--- config.mk ---
export PLATFORM = asap7
export DESIGN_NAME = sa_result_drain_flat
export DESIGN_NICKNAME = d
export VERILOG_FILES = /design/src/rtl/sa_result_drain_pkg.sv /design/src/rtl/sa_result_drain_if.sv /design/src/rtl/sa_result_drain.sv /design/src/flat_wrapper.sv
export SDC_FILE = /design/constraint.sdc
export NUM_CORES = 1
export LEC_CHECK = 0
export BUFFER_PORTS_ARGS = -buffer_cell BUFx2_ASAP7_75t_R
export CORE_MARGIN = 1
export CORE_UTILIZATION = 60
export CORNER = TC
export CTS_CLUSTER_DIAMETER = 50
export DETAILED_ROUTE_END_ITERATION = 10
export GPL_ROUTABILITY_DRIVEN = 0
export PLACE_DENSITY = 0.84
export SLEW_MARGIN = 10
export SYNTH_ARGS = -nofsm -noshare
export SYNTH_HDL_FRONTEND = slang
export SYNTH_SLANG_ARGS = --single-unit
--- constraint.sdc ---
# times in ps, capacitances in fF
create_clock -name clk -period 405 [get_ports clk]
set_input_delay 40.5 -clock clk [delete_from_list [all_inputs] [get_ports clk]]
set_output_delay 40.5 -clock clk [all_outputs]
set_load 2 [all_outputs]
--- src/rtl/sa_result_drain_pkg.sv ---
// Shared types and helpers for the systolic-array result drain controller.
// Holds the FSM state type, the default word width and the compute-pass length.
package sa_result_drain_pkg;

    localparam int DW_DEFAULT = 8;

    typedef enum logic [2:0] {
        IDLE    = 3'd0,
        CLEAR   = 3'd1,
        RUN     = 3'd2,
        CAPTURE = 3'd3,
        DRAIN   = 3'd4
    } state_t;

    // Cycles needed to fill the skew, stream K beats and empty the skew again.
    function automatic int run_len(input int k, input int n);
        return k + 2 * n - 1;
    endfunction

endpackage

--- src/rtl/sa_result_drain_if.sv ---
// Control and result-stream signals between the drain controller and its environment.
// slave is the controller's view, master is the view of whoever drives it.
interface sa_result_drain_if #(
    parameter int DW = 8,
    parameter int N  = 2
);
    localparam int IDXW = (N * N > 1) ? $clog2(N * N) : 1;

    logic              start;
    logic [N*N*DW-1:0] s_in;
    logic              out_ready;
    logic              acc_clr;
    logic              feed_en;
    logic              out_valid;
    logic [DW-1:0]     out_data;
    logic [IDXW-1:0]   out_idx;
    logic              out_last;
    logic              busy;
    logic              done;

    modport slave (
        input  start, s_in, out_ready,
        output acc_clr, feed_en, out_valid, out_data, out_idx, out_last, busy, done
    );

    modport master (
        output start, s_in, out_ready,
        input  acc_clr, feed_en, out_valid, out_data, out_idx, out_last, busy, done
    );
endinterface

--- src/rtl/sa_result_drain.sv ---
// Sequences one compute pass of an N x N systolic array (clear, feed, capture)
// and then streams the captured results out in row-major order.
module sa_result_drain
    import sa_result_drain_pkg::*;
#(
    parameter int DW = DW_DEFAULT,
    parameter int N  = 2,
    parameter int K  = 4
) (
    input  logic            clk,
    input  logic            rst,
    sa_result_drain_if.slave bus,
    output state_t          dbg_state
);

    localparam int NW      = N * N;
    localparam int IDXW    = (NW > 1) ? $clog2(NW) : 1;
    localparam int RUN_LEN = run_len(K, N);
    localparam int CW      = $clog2(RUN_LEN + 1);

    localparam logic [CW-1:0]   LAST_RUN = CW'(RUN_LEN - 1);
    localparam logic [IDXW-1:0] LAST_IDX = IDXW'(NW - 1);

    state_t          state;
    logic [CW-1:0]   run_cnt;
    logic [DW-1:0]   shadow [NW];
    logic            acc_clr_q;
    logic            feed_en_q;
    logic            out_valid_q;
    logic [DW-1:0]   out_data_q;
    logic [IDXW-1:0] out_idx_q;
    logic            out_last_q;
    logic            done_q;
    logic [IDXW-1:0] nxt_idx;

    assign nxt_idx = out_idx_q + 1'b1;

    // Output stream: a word moves when out_valid and out_ready are both high on a
    // rising edge; out_valid never looks at out_ready, and while the sink stalls
    // out_data, out_idx and out_last stay frozen until that transfer happens.
    always_ff @(posedge clk or negedge rst) begin
        if (!rst) begin
            state       <= IDLE;
            run_cnt     <= '0;
            acc_clr_q   <= 1'b0;
            feed_en_q   <= 1'b0;
            out_valid_q <= 1'b0;
            out_data_q  <= '0;
            out_idx_q   <= '0;
            out_last_q  <= 1'b0;
            done_q      <= 1'b0;
            for (int i = 0; i < NW; i++) begin
                shadow[i] <= '0;
            end
        end else begin
            acc_clr_q <= 1'b0;
            done_q    <= 1'b0;
            case (state)
                IDLE: begin
                    if (bus.start) begin
                        state     <= CLEAR;
                        acc_clr_q <= 1'b1;
                    end
                end
                CLEAR: begin
                    state     <= RUN;
                    feed_en_q <= 1'b1;
                    run_cnt   <= '0;
                end
                RUN: begin
                    if (run_cnt == LAST_RUN) begin
                        state     <= CAPTURE;
                        feed_en_q <= 1'b0;
                        run_cnt   <= '0;
                    end else begin
                        run_cnt <= run_cnt + 1'b1;
                    end
                end
                CAPTURE: begin
                    // Word 0 is taken straight from s_in since the shadow loads on this same edge.
                    for (int i = 0; i < NW; i++) begin
                        shadow[i] <= bus.s_in[i*DW +: DW];
                    end
                    out_data_q  <= bus.s_in[0 +: DW];
                    out_idx_q   <= '0;
                    out_last_q  <= (NW == 1);
                    out_valid_q <= 1'b1;
                    state       <= DRAIN;
                end
                DRAIN: begin
                    if (bus.out_ready) begin
                        if (out_idx_q == LAST_IDX) begin
                            out_valid_q <= 1'b0;
                            out_last_q  <= 1'b0;
                            out_idx_q   <= '0;
                            done_q      <= 1'b1;
                            state       <= IDLE;
                        end else begin
                            out_idx_q  <= nxt_idx;
                            out_data_q <= shadow[nxt_idx];
                            out_last_q <= (nxt_idx == LAST_IDX);
                        end
                    end
                end
                default: state <= IDLE;
            endcase
        end
    end

    assign bus.acc_clr   = acc_clr_q;
    assign bus.feed_en   = feed_en_q;
    assign bus.out_valid = out_valid_q;
    assign bus.out_data  = out_data_q;
    assign bus.out_idx   = out_idx_q;
    assign bus.out_last  = out_last_q;
    assign bus.done      = done_q;
    assign bus.busy      = (state != IDLE);
    assign dbg_state     = state;

endmodule

--- src/flat_wrapper.sv ---
// flat-port wrapper written by rule: the top's interface ports become plain ports
module sa_result_drain_flat import sa_result_drain_pkg::*;
#(
    parameter int DW = DW_DEFAULT,
    parameter int N  = 2,
    parameter int K  = 4
)
  (clk, rst, dbg_state, bus_start, bus_s_in, bus_out_ready, bus_acc_clr, bus_feed_en, bus_out_valid, bus_out_data, bus_out_idx, bus_out_last, bus_busy, bus_done);
  sa_result_drain_if #(.DW(DW), .N(N)) bus_i ();
  input  logic clk;
  input  logic rst;
  output state_t dbg_state;
  input wire logic [$bits(bus_i.start)-1:0] bus_start;
  input wire logic [$bits(bus_i.s_in)-1:0] bus_s_in;
  input wire logic [$bits(bus_i.out_ready)-1:0] bus_out_ready;
  output wire logic [$bits(bus_i.acc_clr)-1:0] bus_acc_clr;
  output wire logic [$bits(bus_i.feed_en)-1:0] bus_feed_en;
  output wire logic [$bits(bus_i.out_valid)-1:0] bus_out_valid;
  output wire logic [$bits(bus_i.out_data)-1:0] bus_out_data;
  output wire logic [$bits(bus_i.out_idx)-1:0] bus_out_idx;
  output wire logic [$bits(bus_i.out_last)-1:0] bus_out_last;
  output wire logic [$bits(bus_i.busy)-1:0] bus_busy;
  output wire logic [$bits(bus_i.done)-1:0] bus_done;
  assign bus_i.start = bus_start;
  assign bus_i.s_in = bus_s_in;
  assign bus_i.out_ready = bus_out_ready;
  assign bus_acc_clr = bus_i.acc_clr;
  assign bus_feed_en = bus_i.feed_en;
  assign bus_out_valid = bus_i.out_valid;
  assign bus_out_data = bus_i.out_data;
  assign bus_out_idx = bus_i.out_idx;
  assign bus_out_last = bus_i.out_last;
  assign bus_busy = bus_i.busy;
  assign bus_done = bus_i.done;
  sa_result_drain #(.DW(DW), .N(N), .K(K)) u_core (.clk(clk), .rst(rst), .bus(bus_i), .dbg_state(dbg_state));
endmodule
==> flow_summary.json, run 1 <==
{
  "timing.hold.worst.class": "primary input to flop",
  "cts_tree": "done",
  "worst-slew-pin-transition_ps": 224,
  "clk-insertion-delay-late_ps": 58,
  "rsz0062_at_grt": "false",
  "total_number_of_vias": 2807,
  "post_route_cells_drive_above_1_share": 0.358,
  "grt_first_pass_wirelength_mm": 1.24,
  "cpMostUsedCell": "OA211x2_ASAP7_75t_R",
  "fin_crit_sh": 0.786,
  "finalWorstPathRequiredPeriod_ps": 318,
  "cts_root_buf": "BUFx2_ASAP7_75t_R",
  "pwr_density_cell_mw_per_mm2": 14900,
  "fp-row-count": 29,
  "postRouteAntennaNets": 0,
  "clock_sinks": 52,
  "clock.fmax_mhz": 3140,
  "filler_cell_count": 326,
  "avgSynthCellArea_um2": 0.152,
  "max-vdd-ir-drop_mv": 3.01,
  "initial_utilization": 0.611,
  "first_global_vias": 2678,
  "detailedRoute.firstPassIterationCount": 4,
  "cts-resized-gates": 0,
  "cp_max_fo": 17,
  "synth_top_cell_area_share": 0.522,
  "cts-root-to-sink-buffers": 2,
  "hold_viol_final": 0,
  "report.final.slew_viol_count": 0,
  "worstSetupEndpointType": "flop",
  "syn_area_um2": 37.7,
  "number_of_placed_instances_taps_included": 401,
  "crit_family": "compound AO/OA/AOI/OAI gates",
  "drt_first_iter_violations": 45,
  "final_net_count": 416,
  "viasPerCell": 6.41,
  "globalRouteTotalUtil": 0.0978,
  "start_kind": "flop",
  "grt_max_degree": 53,
  "synth-main-ff-cell": "DFFASRHQNx1_ASAP7_75t_R",
  "ios": 55,
  "leakage_nw": 30.9,
  "post_cts.repair.setup_buffers": 0,
  "ys_top_cells_by_count": "DFFASRHQNx1_ASAP7_75t_R (52), AO21x1_ASAP7_75t_R (42), NOR2x1_ASAP7_75t_R (37)",
  "antenna_cells": 0,
  "setup_total_negative_slack_ps": 0,
  "max_stage_delay_ps": 104,
  "synth_sequential_area_ratio": 0.522,
  "yosysUniqueCellTypes": 29,
  "netlist.top_cell.by_area": "DFFASRHQNx1_ASAP7_75t_R",
  "cp_data_arrival_time_ps": 354,
  "fp.dieArea_um2": 98.6,
  "synth.ff_latch_count": 52,
  "run_status": "finished clean",
  "share_of_synthesized_registers_carrying_an_async_set_or_reset": 1.00,
  "setup_violations": 0,
  "post_synth_main_area_contributors": "DFFASRHQNx1_ASAP7_75t_R (52%), AO21x1_ASAP7_75t_R (9.7%), NOR2x1_ASAP7_75t_R (8.6%)",
  "syn-instance-count": 249,
  "cts_buffers": 5,
  "final-instance-count-excl-fill": 438,
  "cp_data_required_time_ps": 441,
  "drv_cap": 0,
  "post-route-drc-count": 0,
  "clk_pin_slew_worst_paths_ps": 42,
  "cp_cell_sequence": "AND3x1, OA211x2, OA211x2, AOI21x1",
  "worst-setup-path-type": "flop to flop",
  "holdBufCountCts": 28,
  "wire_per_inst_um": 1.72,
  "final_core_util": 0.767,
  "grt-ovfl-total": 0,
  "port_buffers": 54,
  "yosys_warnings": 1,
  "cp_bufs_invs": 0,
  "die-width_um": 9.93,
  "wirelength_um": 753,
  "slew-limit-headroom": 0.299,
  "fin_worst_skew_ps": 7.55,
  "h-tree-depth": 2,
  "height_of_the_chip_um": 9.93,
  "area_growth_pct": 25.4,
  "design.core.area_um2": 61.7,
  "dpl.hpwl_um": 525,
  "critical-path-slowest-cell": "DFFASRHQNx1_ASAP7_75t_R",
  "yosys.cell_count.top_type": "DFFASRHQNx1_ASAP7_75t_R"
}
-- logic make-up after synthesis --
family,share of synthesized area
AO/OA/AOI/OAI,0.233
XOR/XNOR,0.00888
buffers and inverters,0.0660
flip-flops,0.522
other,0.00116
AND/OR/NAND/NOR,0.169
-- sequential cells by signal (all words and copies together), names as in the netlist, 2 cells and up --
signal and cells:
u_core.bus.out_data 8, u_core.bus.out_idx 2, u_core.dbg_state 3, u_core.run_cnt 3, u_core.shadow 31
-- metrics by stage --
stage          worst slack, ps  power, mW  area, um2  hold slack, ps
2_1_floorplan              136      0.581       40.0            19.3
3_3_place_gp              99.0      0.625       44.5            56.7
3_5_place_dp              96.2      0.633       44.5            58.2
4_1_cts                   91.1      0.704       47.2          0.0260
5_1_grt                   79.4      0.731       47.3            1.74
6_report                  86.8      0.705       47.3            6.10
-- per-layer routing --
layer  track usage  vias up  wire length, um
M1               -     1054                -
M2           0.198     1516              229
M3           0.214      203              415
M4          0.0294       34               77
M5          0.0341        0               31
M6               0        0                0
M7               0        -                0
-- area by class of cell --
cell class | count | area [um2] | share of cell area
tap | 58 | 1.69 | 0.0357
inverter | 24 | 1.14 | 0.0240
sequential | 52 | 19.7 | 0.416
timing repair buffer | 87 | 6.39 | 0.135
clock buffer | 7 | 0.642 | 0.0136
tie | 52 | 2.27 | 0.0480
multi-input combinational | 158 | 15.5 | 0.327
-- layout by cell type (no fill, tap or decap), drive strengths merged --
master / n
BUF: 94
DFFASRHQN: 52
TIEHI: 52
AO21: 42
NOR2: 37
INV: 24
OA211: 16
OR2: 9
AOI21: 8
AO221: 7
AND2: 6
NAND2: 6
AND3: 5
OR3: 4
OAI21: 4
AND4: 3
OA21: 3
AO32: 2
OR4: 2
AO22: 1
XOR2: 1
OA22: 1
XNOR2: 1
-- power breakdown --
| group | total (mW) | internal, mW | switching, mW |
|---|---|---|---|
| combinational | 0.332 | 0.167 | 0.165 |
| clock | 0.0709 | 0.0254 | 0.0455 |
| sequential | 0.302 | 0.238 | 0.0648 |
-- worst min-delay path, delay by kind of cell --
family	cells	cell delay, ps
AOI/OAI and AO/OA	1	19
buffers and inverters	1	15
and+or+nand+nor	1	9
-- final timing paths --
| path | start | cells after the start | slack, ps | endpoint |
|---|---|---|---|---|
| worst max-delay path | u_core.dbg_state[1]$_DFFE_PN0P_ | 4 | 87 | u_core.bus.out_data[6]$_DFFE_PN0P_ |
| min in group asynchronous | rst | 1 | 24 | u_core.run_cnt[0]$_DFFE_PN0P_ |
| max in group asynchronous | rst | 1 | 338 | u_core.shadow[7]$_DFFE_PN0P_ |
| worst min-delay path | bus_out_ready | 3 | 6 | u_core.dbg_state[2]$_DFFE_PN0P_ |
| worst max register to register | u_core.dbg_state[1]$_DFFE_PN0P_ | 4 | 87 | u_core.bus.out_data[6]$_DFFE_PN0P_ |
| worst min register to register | u_core.bus.out_valid$_DFFE_PN0P_ | 1 | 56 | u_core.bus.out_valid$_DFFE_PN0P_ |
No activity file was read; power rests on OpenSTA's default activity.
==> inputs of run 2 (changes only) <==
--- a/config.mk
+++ b/config.mk
@@ -5,14 +5,15 @@
 export SDC_FILE = /design/constraint.sdc
 export NUM_CORES = 1
 export LEC_CHECK = 0
+export ABC_AREA = 1
 export BUFFER_PORTS_ARGS = -buffer_cell BUFx2_ASAP7_75t_R
 export CORE_MARGIN = 1
-export CORE_UTILIZATION = 60
+export CORE_UTILIZATION = 51
 export CORNER = TC
 export CTS_CLUSTER_DIAMETER = 50
 export DETAILED_ROUTE_END_ITERATION = 10
 export GPL_ROUTABILITY_DRIVEN = 0
-export PLACE_DENSITY = 0.84
+export PLACE_DENSITY = 0.76
 export SLEW_MARGIN = 10
 export SYNTH_ARGS = -nofsm -noshare
 export SYNTH_HDL_FRONTEND = slang
==> constraint.sdc (replaced) <==
# times in ps, capacitances in fF
create_clock -name clk -period 260 [get_ports clk]
set_input_delay 26 -clock clk [delete_from_list [all_inputs] [get_ports clk]]
set_output_delay 26 -clock clk [all_outputs]
set_load 2 [all_outputs]
==> run 2 against run 1 <==
Effect of this change:
- register-to-register slack got worse by 76 ps
- clock-buffer cell count did not move
- area after synthesis is 8.5% higher
- via count is 14% higher
- hold slack improved by 1.8 ps
- first-iteration DRC count increased by 2.2%
- design area rose by 15%
- critical path type is now flop to output port
- critical endpoint is now dbg_state[1]
==> flow_summary.json, run 2 <==
{
  "clk_pin_slew_worst_paths_ps": 47,
  "synth_compound_area_frac": 0.239,
  "worst_r2r_endpoint": "u_core.bus.out_data[1]$_DFFE_PN0P_",
  "placement.cell_area_um2": 49.2,
  "rsz0062_at_grt": "false",
  "start_kind": "flop",
  "worstSetupEndpointType": "output port",
  "port_buffers": 54,
  "detailedRoute.firstPassIterationCount": 3,
  "total_number_of_vias": 3190,
  "largest_register_ffs": 31,
  "yosys.area_share.xor_xnor": 0.00783,
  "synth-main-ff-cell": "DFFASRHQNx1_ASAP7_75t_R",
  "die-width_um": 11.0,
  "largest-register": "u_core.shadow",
  "h-tree-depth": 2,
  "worst-slew-pin-transition_ps": 106,
  "cp_data_arrival_time_ps": 225,
  "synth_top_cell_area_share": 0.481,
  "routed-wl-m3_um": 444,
  "netlist.top_cell.by_area": "DFFASRHQNx1_ASAP7_75t_R",
  "cp_cell_sequence": "BUFx3, INVx3, BUFx12f, BUFx4f",
  "postRouteAntennaNets": 0,
  "ios": 55,
  "antenna_cells": 0,
  "yosys.cell_count.top_type": "DFFASRHQNx1_ASAP7_75t_R",
  "pre_cts_slack_ps": -14.3,
  "cp_data_required_time_ps": 234,
  "netSwitchingFraction": 0.427,
  "clock_sinks": 52,
  "share_of_synthesized_registers_carrying_an_async_set_or_reset": 1.00,
  "wl_m2_um": 300,
  "power.share.combinational": 0.565,
  "worst_r2r_path_depth": 8,
  "final_net_count": 494,
  "cts_tree": "done",
  "run_status": "finished clean",
  "grt_first_pass_wirelength_mm": 1.43,
  "clk-insertion-delay-late_ps": 59,
  "initial_utilization": 0.532,
  "max_stage_delay_ps": 74,
  "cts-root-to-sink-buffers": 2,
  "grt_max_degree": 30,
  "layout.cell_area.non_filler_um2": 54.4,
  "leakage_nw": 37.1,
  "design.core.area_um2": 77.0,
  "cp_max_fo": 25,
  "r2r-start": "u_core.dbg_state[0]$_DFFE_PN0P_",
  "pwr_density_cell_mw_per_mm2": 23000,
  "globalRouteTotalUtil": 0.0928,
  "worst-setup-path-type": "flop to output port",
  "height_of_the_chip_um": 11.0,
  "cts_buffers": 5,
  "finalWorstPathRequiredPeriod_ps": 251,
  "critical-path-slowest-cell": "DFFASRHQNx1_ASAP7_75t_R",
  "drv_cap": 0,
  "fp.dieArea_um2": 120,
  "fp-row-count": 32,
  "first_global_vias": 3018,
  "grt-ovfl-total": 0,
  "power_switching_mw": 0.535,
  "wire_per_inst_um": 1.66,
  "seq_pwr_share": 0.339,
  "final_common_cell": "BUFx2_ASAP7_75t_R",
  "cp_bufs_invs": 4,
  "clock_power_share": 0.097,
  "filler_cell_count": 430,
  "synth_sequential_area_ratio": 0.481,
  "fin_crit_sh": 0.964,
  "synth_simple_gate_area_share": 0.192,
  "timing.hold.worst.class": "primary input to async pin",
  "yosysUniqueCellTypes": 25,
  "dpl.hpwl_um": 623,
  "max-vdd-ir-drop_mv": 7.25,
  "detailroute.wirelength.m4_um": 82,
  "wirelength_um": 868,
  "cts_root_buf": "BUFx2_ASAP7_75t_R",
  "hold_viol_final": 0,
  "slew-limit-headroom": 0.670,
  "avgSynthCellArea_um2": 0.140,
  "synth.ff_latch_count": 52,
  "syn_area_um2": 41.0,
  "clock.fmax_mhz": 3990,
  "post-route-drc-count": 0,
  "drt_first_iter_violations": 46,
  "yosys_warnings": 1,
  "viasPerCell": 6.10,
  "main_combinational_cell_family_by_area_after_synthesis": "compound AO/OA/AOI/OAI gates",
  "post_route_cells_drive_above_1_share": 0.318,
  "layout_common_cells": "BUFx2_ASAP7_75t_R (104), DFFASRHQNx1_ASAP7_75t_R (52), TIEHIx1_ASAP7_75t_R (52)",
  "post_synth_main_area_contributors": "DFFASRHQNx1_ASAP7_75t_R (48%), AO21x1_ASAP7_75t_R (9.4%), NOR2x1_ASAP7_75t_R (6.6%)",
  "fin_worst_skew_ps": 5.97,
  "setup_violations": 0,
  "area_growth_pct": 32.9,
  "ys_top_cells_by_count": "DFFASRHQNx1_ASAP7_75t_R (52), AO21x1_ASAP7_75t_R (44), INVx1_ASAP7_75t_R (43)",
  "synthAdderAreaFrac": 0,
  "crit_family": "buffers and inverters",
  "report.final.slew_viol_count": 0,
  "worst_slack_ps": 9.42,
  "ff2ff_setup_slack_ps": 11,
  "power_report.internal_total_mw": 0.717,
  "syn-instance-count": 292
}
-- run 2: cell types whose count changed in the layout (fill, tap and decap cells not counted), moves of 9 or more --
cell,change
BUFx2_ASAP7_75t_R,+14
INVx1_ASAP7_75t_R,+23
OR2x2_ASAP7_75t_R,-9
OA211x2_ASAP7_75t_R,-16
AND3x1_ASAP7_75t_R,+25
OAI21x1_ASAP7_75t_R,+18
BUFx3_ASAP7_75t_R,+15
-- run 2: timing repair --
action,in CTS,in global routing
setup buffers,5,3
pin swaps,1,1
hold buffers,46,0
hold endpoints to repair,63,0
gates resized for setup,2,6
setup endpoints to repair,11,10
-- run 2: metrics by stage --
step,TNS (ps),instances,hold slack (ps),util,total power [mW]
final,0,523,7.92,0.707,1.25
after global routing,0,523,4.95,0.707,1.30
after CTS,0,520,7.98,0.700,1.23
after detailed placement,-114,461,47.1,0.640,1.08
after global placement,-42.9,461,46.4,0.640,1.08
after floorplan,-171,343,4.84,-,0.961
-- run 2: area by class of cell --
| class | count | area (um2) | share of cell area |
|---|---|---|---|
| timing repair buffer | 123 | 9.72 | 0.179 |
| inverter | 46 | 2.08 | 0.0383 |
| clock inverter | 1 | 0.0729 | 0.00134 |
| multi-input combinational | 178 | 18.0 | 0.330 |
| tie | 52 | 2.27 | 0.0418 |
| sequential | 52 | 19.7 | 0.362 |
| clock buffer | 7 | 0.714 | 0.0131 |
| tap | 64 | 1.87 | 0.0343 |
-- run 2: worst max path at each step --
| stage | endpoint | cells past startpoint | slack (ps) | startpoint |
|---|---|---|---|---|
| final | dbg_state[1] | 4 | 9 | u_core.dbg_state[1]$_DFFE_PN0P_ |
| after floorplan | u_core.bus.out_data[0]$_DFFE_PN0P_ | 6 | -22 | u_core.dbg_state[0]$_DFFE_PN0P_ |
| after CTS | u_core.bus.out_data[7]$_DFFE_PN0P_ | 6 | 2 | u_core.dbg_state[0]$_DFFE_PN0P_ |
| after global placement | u_core.bus.out_idx[0]$_DFFE_PN0P_ | 5 | -8 | u_core.dbg_state[0]$_DFFE_PN0P_ |
| after detailed placement | u_core.bus.out_idx[0]$_DFFE_PN0P_ | 5 | -14 | u_core.dbg_state[0]$_DFFE_PN0P_ |
| after global routing | dbg_state[1] | 4 | 0.09 | u_core.dbg_state[1]$_DFFE_PN0P_ |
-- run 2: metal layers --
layer  vias to the layer above  part of all wire  global-route usage
M4                          33             0.094              0.0249
M1                        1233                 -                   -
M3                         210              0.51               0.188
M7                           -                 0                   0
M6                           0                 0                   0
M5                           0             0.047              0.0338
M2                        1714              0.35               0.207
-- run 2: logic make-up after synthesis --
logic type | Yosys count
AO/OA/AOI/OAI | 93
AND/OR/NAND/NOR | 83
buffers and inverters | 61
flip-flops | 52
XOR/XNOR | 2
other | 1
-- run 2: worst register-to-register path: cells and delay by family (launching register included) --
kind | cells | stage delay (ps)
compound gates | 3 | 45
buf+inv | 3 | 82
flops | 1 | 74
simple gates | 2 | 33
-- run 2: power by group through the flow --
stage | Clock, mW | Combinational (mW) | Sequential (mW)
floorplan | 0 | 0.535 | 0.425
global placement | 0 | 0.640 | 0.436
detailed placement | 0 | 0.646 | 0.439
CTS | 0.122 | 0.686 | 0.424
global route | 0.128 | 0.742 | 0.430
finish | 0.121 | 0.707 | 0.424
==> inputs of run 3 (changes only) <==
--- a/config.mk
+++ b/config.mk
@@ -8,12 +8,12 @@
 export ABC_AREA = 1
 export BUFFER_PORTS_ARGS = -buffer_cell BUFx2_ASAP7_75t_R
 export CORE_MARGIN = 1
-export CORE_UTILIZATION = 51
+export CORE_UTILIZATION = 57
 export CORNER = TC
 export CTS_CLUSTER_DIAMETER = 50
 export DETAILED_ROUTE_END_ITERATION = 10
 export GPL_ROUTABILITY_DRIVEN = 0
-export PLACE_DENSITY = 0.76
+export PLACE_DENSITY = 0.8
 export SLEW_MARGIN = 10
 export SYNTH_ARGS = -nofsm -noshare
 export SYNTH_HDL_FRONTEND = slang
==> constraint.sdc (replaced) <==
# times in ps, capacitances in fF
create_clock -name clk -period 285 [get_ports clk]
set_input_delay 28.5 -clock clk [delete_from_list [all_inputs] [get_ports clk]]
set_output_delay 28.5 -clock clk [all_outputs]
set_load 2 [all_outputs]
==> run 3 against run 2 <==
Effect of this change:
- clock skew barely moved
- first-iteration DRC count is 50% higher
- highest routed layer unchanged
- critical endpoint is now u_core.bus.out_data[5]$_DFFE_PN0P_
- critical path type is now flop to flop
- largest cell class unchanged
- sequential share of layout area up 1.2 points
==> flow_summary.json, run 3 (same netlist as run 2, synthesis figures left out) <==
{
  "run_status": "finished clean",
  "cp_data_required_time_ps": 326,
  "timing.hold.worst.class": "primary input to flop",
  "port_buffers": 54,
  "antenna_cells": 0,
  "setup_violations": 0,
  "clk-insertion-delay-late_ps": 58,
  "post-route-drc-count": 0,
  "power_switching_mw": 0.477,
  "start_kind": "flop",
  "cts_tree": "done",
  "cp_data_arrival_time_ps": 313,
  "report.final.slew_viol_count": 0,
  "fin_worst_skew_ps": 6.00,
  "die-width_um": 10.5,
  "height_of_the_chip_um": 10.5,
  "total_number_of_vias": 3112,
  "hp-start": "bus_s_in[1]",
  "cts-resized-gates": 0,
  "cts-root-to-sink-buffers": 2,
  "ios": 55,
  "critical-path-slowest-cell": "DFFASRHQNx1_ASAP7_75t_R",
  "cts_root_buf": "BUFx2_ASAP7_75t_R",
  "fp-row-count": 31,
  "pwr_density_cell_mw_per_mm2": 20900,
  "worstSetupEndpointType": "flop",
  "detailedRoute.firstPassIterationCount": 4,
  "clock.fmax_mhz": 3680,
  "rsz0062_at_grt": "false",
  "grt-ovfl-total": 0,
  "drv_cap": 0,
  "max_stage_delay_ps": 86,
  "r2r-start": "u_core.dbg_state[0]$_DFFE_PN0P_",
  "area_growth_pct": 28.7,
  "globalRouteTotalUtil": 0.0960,
  "largest_register_ffs": 31,
  "power_report.internal_total_mw": 0.627,
  "worst-setup-path-type": "flop to flop",
  "seq_pwr_share": 0.352,
  "drt_first_iter_violations": 69,
  "first_global_vias": 3034,
  "cp_cell_sequence": "BUFx6f, NOR2x2, NAND2x2, BUFx3, OAI21x1, BUFx6f, AOI21x1, AOI21x1",
  "final_common_cell": "BUFx2_ASAP7_75t_R",
  "grt_first_pass_wirelength_mm": 1.37,
  "fin_crit_sh": 0.954,
  "leakage_nw": 34.7,
  "grt_max_degree": 53,
  "max-vdd-ir-drop_mv": 5.95,
  "post_route_cells_drive_above_1_share": 0.291,
  "final_net_count": 478,
  "power.share.combinational": 0.549,
  "cts_buffers": 5,
  "hold_viol_final": 0,
  "clock_sinks": 52,
  "worst-slew-pin-transition_ps": 224,
  "netSwitchingFraction": 0.432,
  "slew-limit-headroom": 0.299,
  "worst_hold_slack_ps": 2.98,
  "clk_pin_slew_worst_paths_ps": 47,
  "viasPerCell": 6.16,
  "largest-register": "u_core.shadow",
  "initial_utilization": 0.581,
  "wire_per_inst_um": 1.63,
  "dpl.hpwl_um": 590,
  "wirelength_um": 822,
  "h-tree-depth": 2,
  "design.core.area_um2": 70.5,
  "cp_max_fo": 23,
  "fp.dieArea_um2": 110,
  "crit_path_start": "u_core.dbg_state[0]$_DFFE_PN0P_",
  "final_core_util": 0.748,
  "finalWorstPathRequiredPeriod_ps": 272,
  "clock_power_share": 0.100,
  "postRouteAntennaNets": 0,
  "layout_common_cells": "BUFx2_ASAP7_75t_R (99), DFFASRHQNx1_ASAP7_75t_R (52), TIEHIx1_ASAP7_75t_R (52)"
}
## run 3: cell count changes in the layout (fill, tap and decap cells not counted), sizes merged
cell and change:
BUF -16
## run 3: path summary, 6_finish.rpt
check	endpoint	slack (ps)	cells past startpoint
worst min register to register	u_core.bus.out_data[6]$_DFFE_PN0P_	64	3
max in group asynchronous	u_core.dbg_state[2]$_DFFE_PN0P_	232	1
worst max-delay path	u_core.bus.out_data[5]$_DFFE_PN0P_	13	8
worst max register to register	u_core.bus.out_data[5]$_DFFE_PN0P_	13	8
min in group asynchronous	u_core.shadow[22]$_DFFE_PN0P_	10	1
worst min-delay path	u_core.shadow[25]$_DFFE_PN0P_	3	3
## run 3: area by class of cell
cell class | count | area (um2)
timing repair buffer | 107 | 8.11
clock inverter | 1 | 0.0729
fill | 402 | 17.8
inverter | 46 | 2.06
tap | 62 | 1.81
tie | 52 | 2.27
clock buffer | 7 | 0.714
sequential | 52 | 19.7
multi-input combinational | 178 | 18.0
## run 3: per-layer routing
metal  wire length, um  global-route usage  vias to the layer above  part of all wire
M5                  31              0.0264                        0             0.038
M4                  78              0.0268                       39             0.095
M6                   0                   0                        0                 0
M7                   0                   0                        -                 0
M3                 439               0.204                      205              0.53
M1                   -                   -                     1201                 -
M2                 273               0.211                     1667              0.33
## run 3: stage by stage
step	setup TNS [ps]	setup slack, ps	area, um2	cells	total power, mW
after floorplan	0	2.95	43.2	343	0.876
after global placement	0	4.16	48.5	453	0.963
after detailed placement	-2.61	-2.07	48.5	453	0.973
after CTS	0	1.15	52.0	497	1.09
after global routing	0	4.86	52.7	505	1.15
final	0	13.2	52.7	505	1.10
## run 3: timing repair
item | in CTS | in global routing
endpoints found under the hold margin | 38 | 6
setup buffers | 2 | 2
hold buffers | 34 | 6
setup endpoints to repair | 10 | 9
## run 3: power by group through the flow
stage	Combinational, mW	Clock (mW)	Sequential (mW)
final	0.606	0.110	0.388
after global routing	0.636	0.116	0.394
after CTS	0.591	0.111	0.390
after detailed placement	0.571	0	0.402
after global placement	0.563	0	0.400
after floorplan	0.488	0	0.388
## run 3: critical path: cells and delay by family (launching register included)
family,cells,cell delay [ps]
AOI/OAI and AO/OA,3,46
DFF,1,86
buffers and inverters,3,91
and+or+nand+nor,2,29
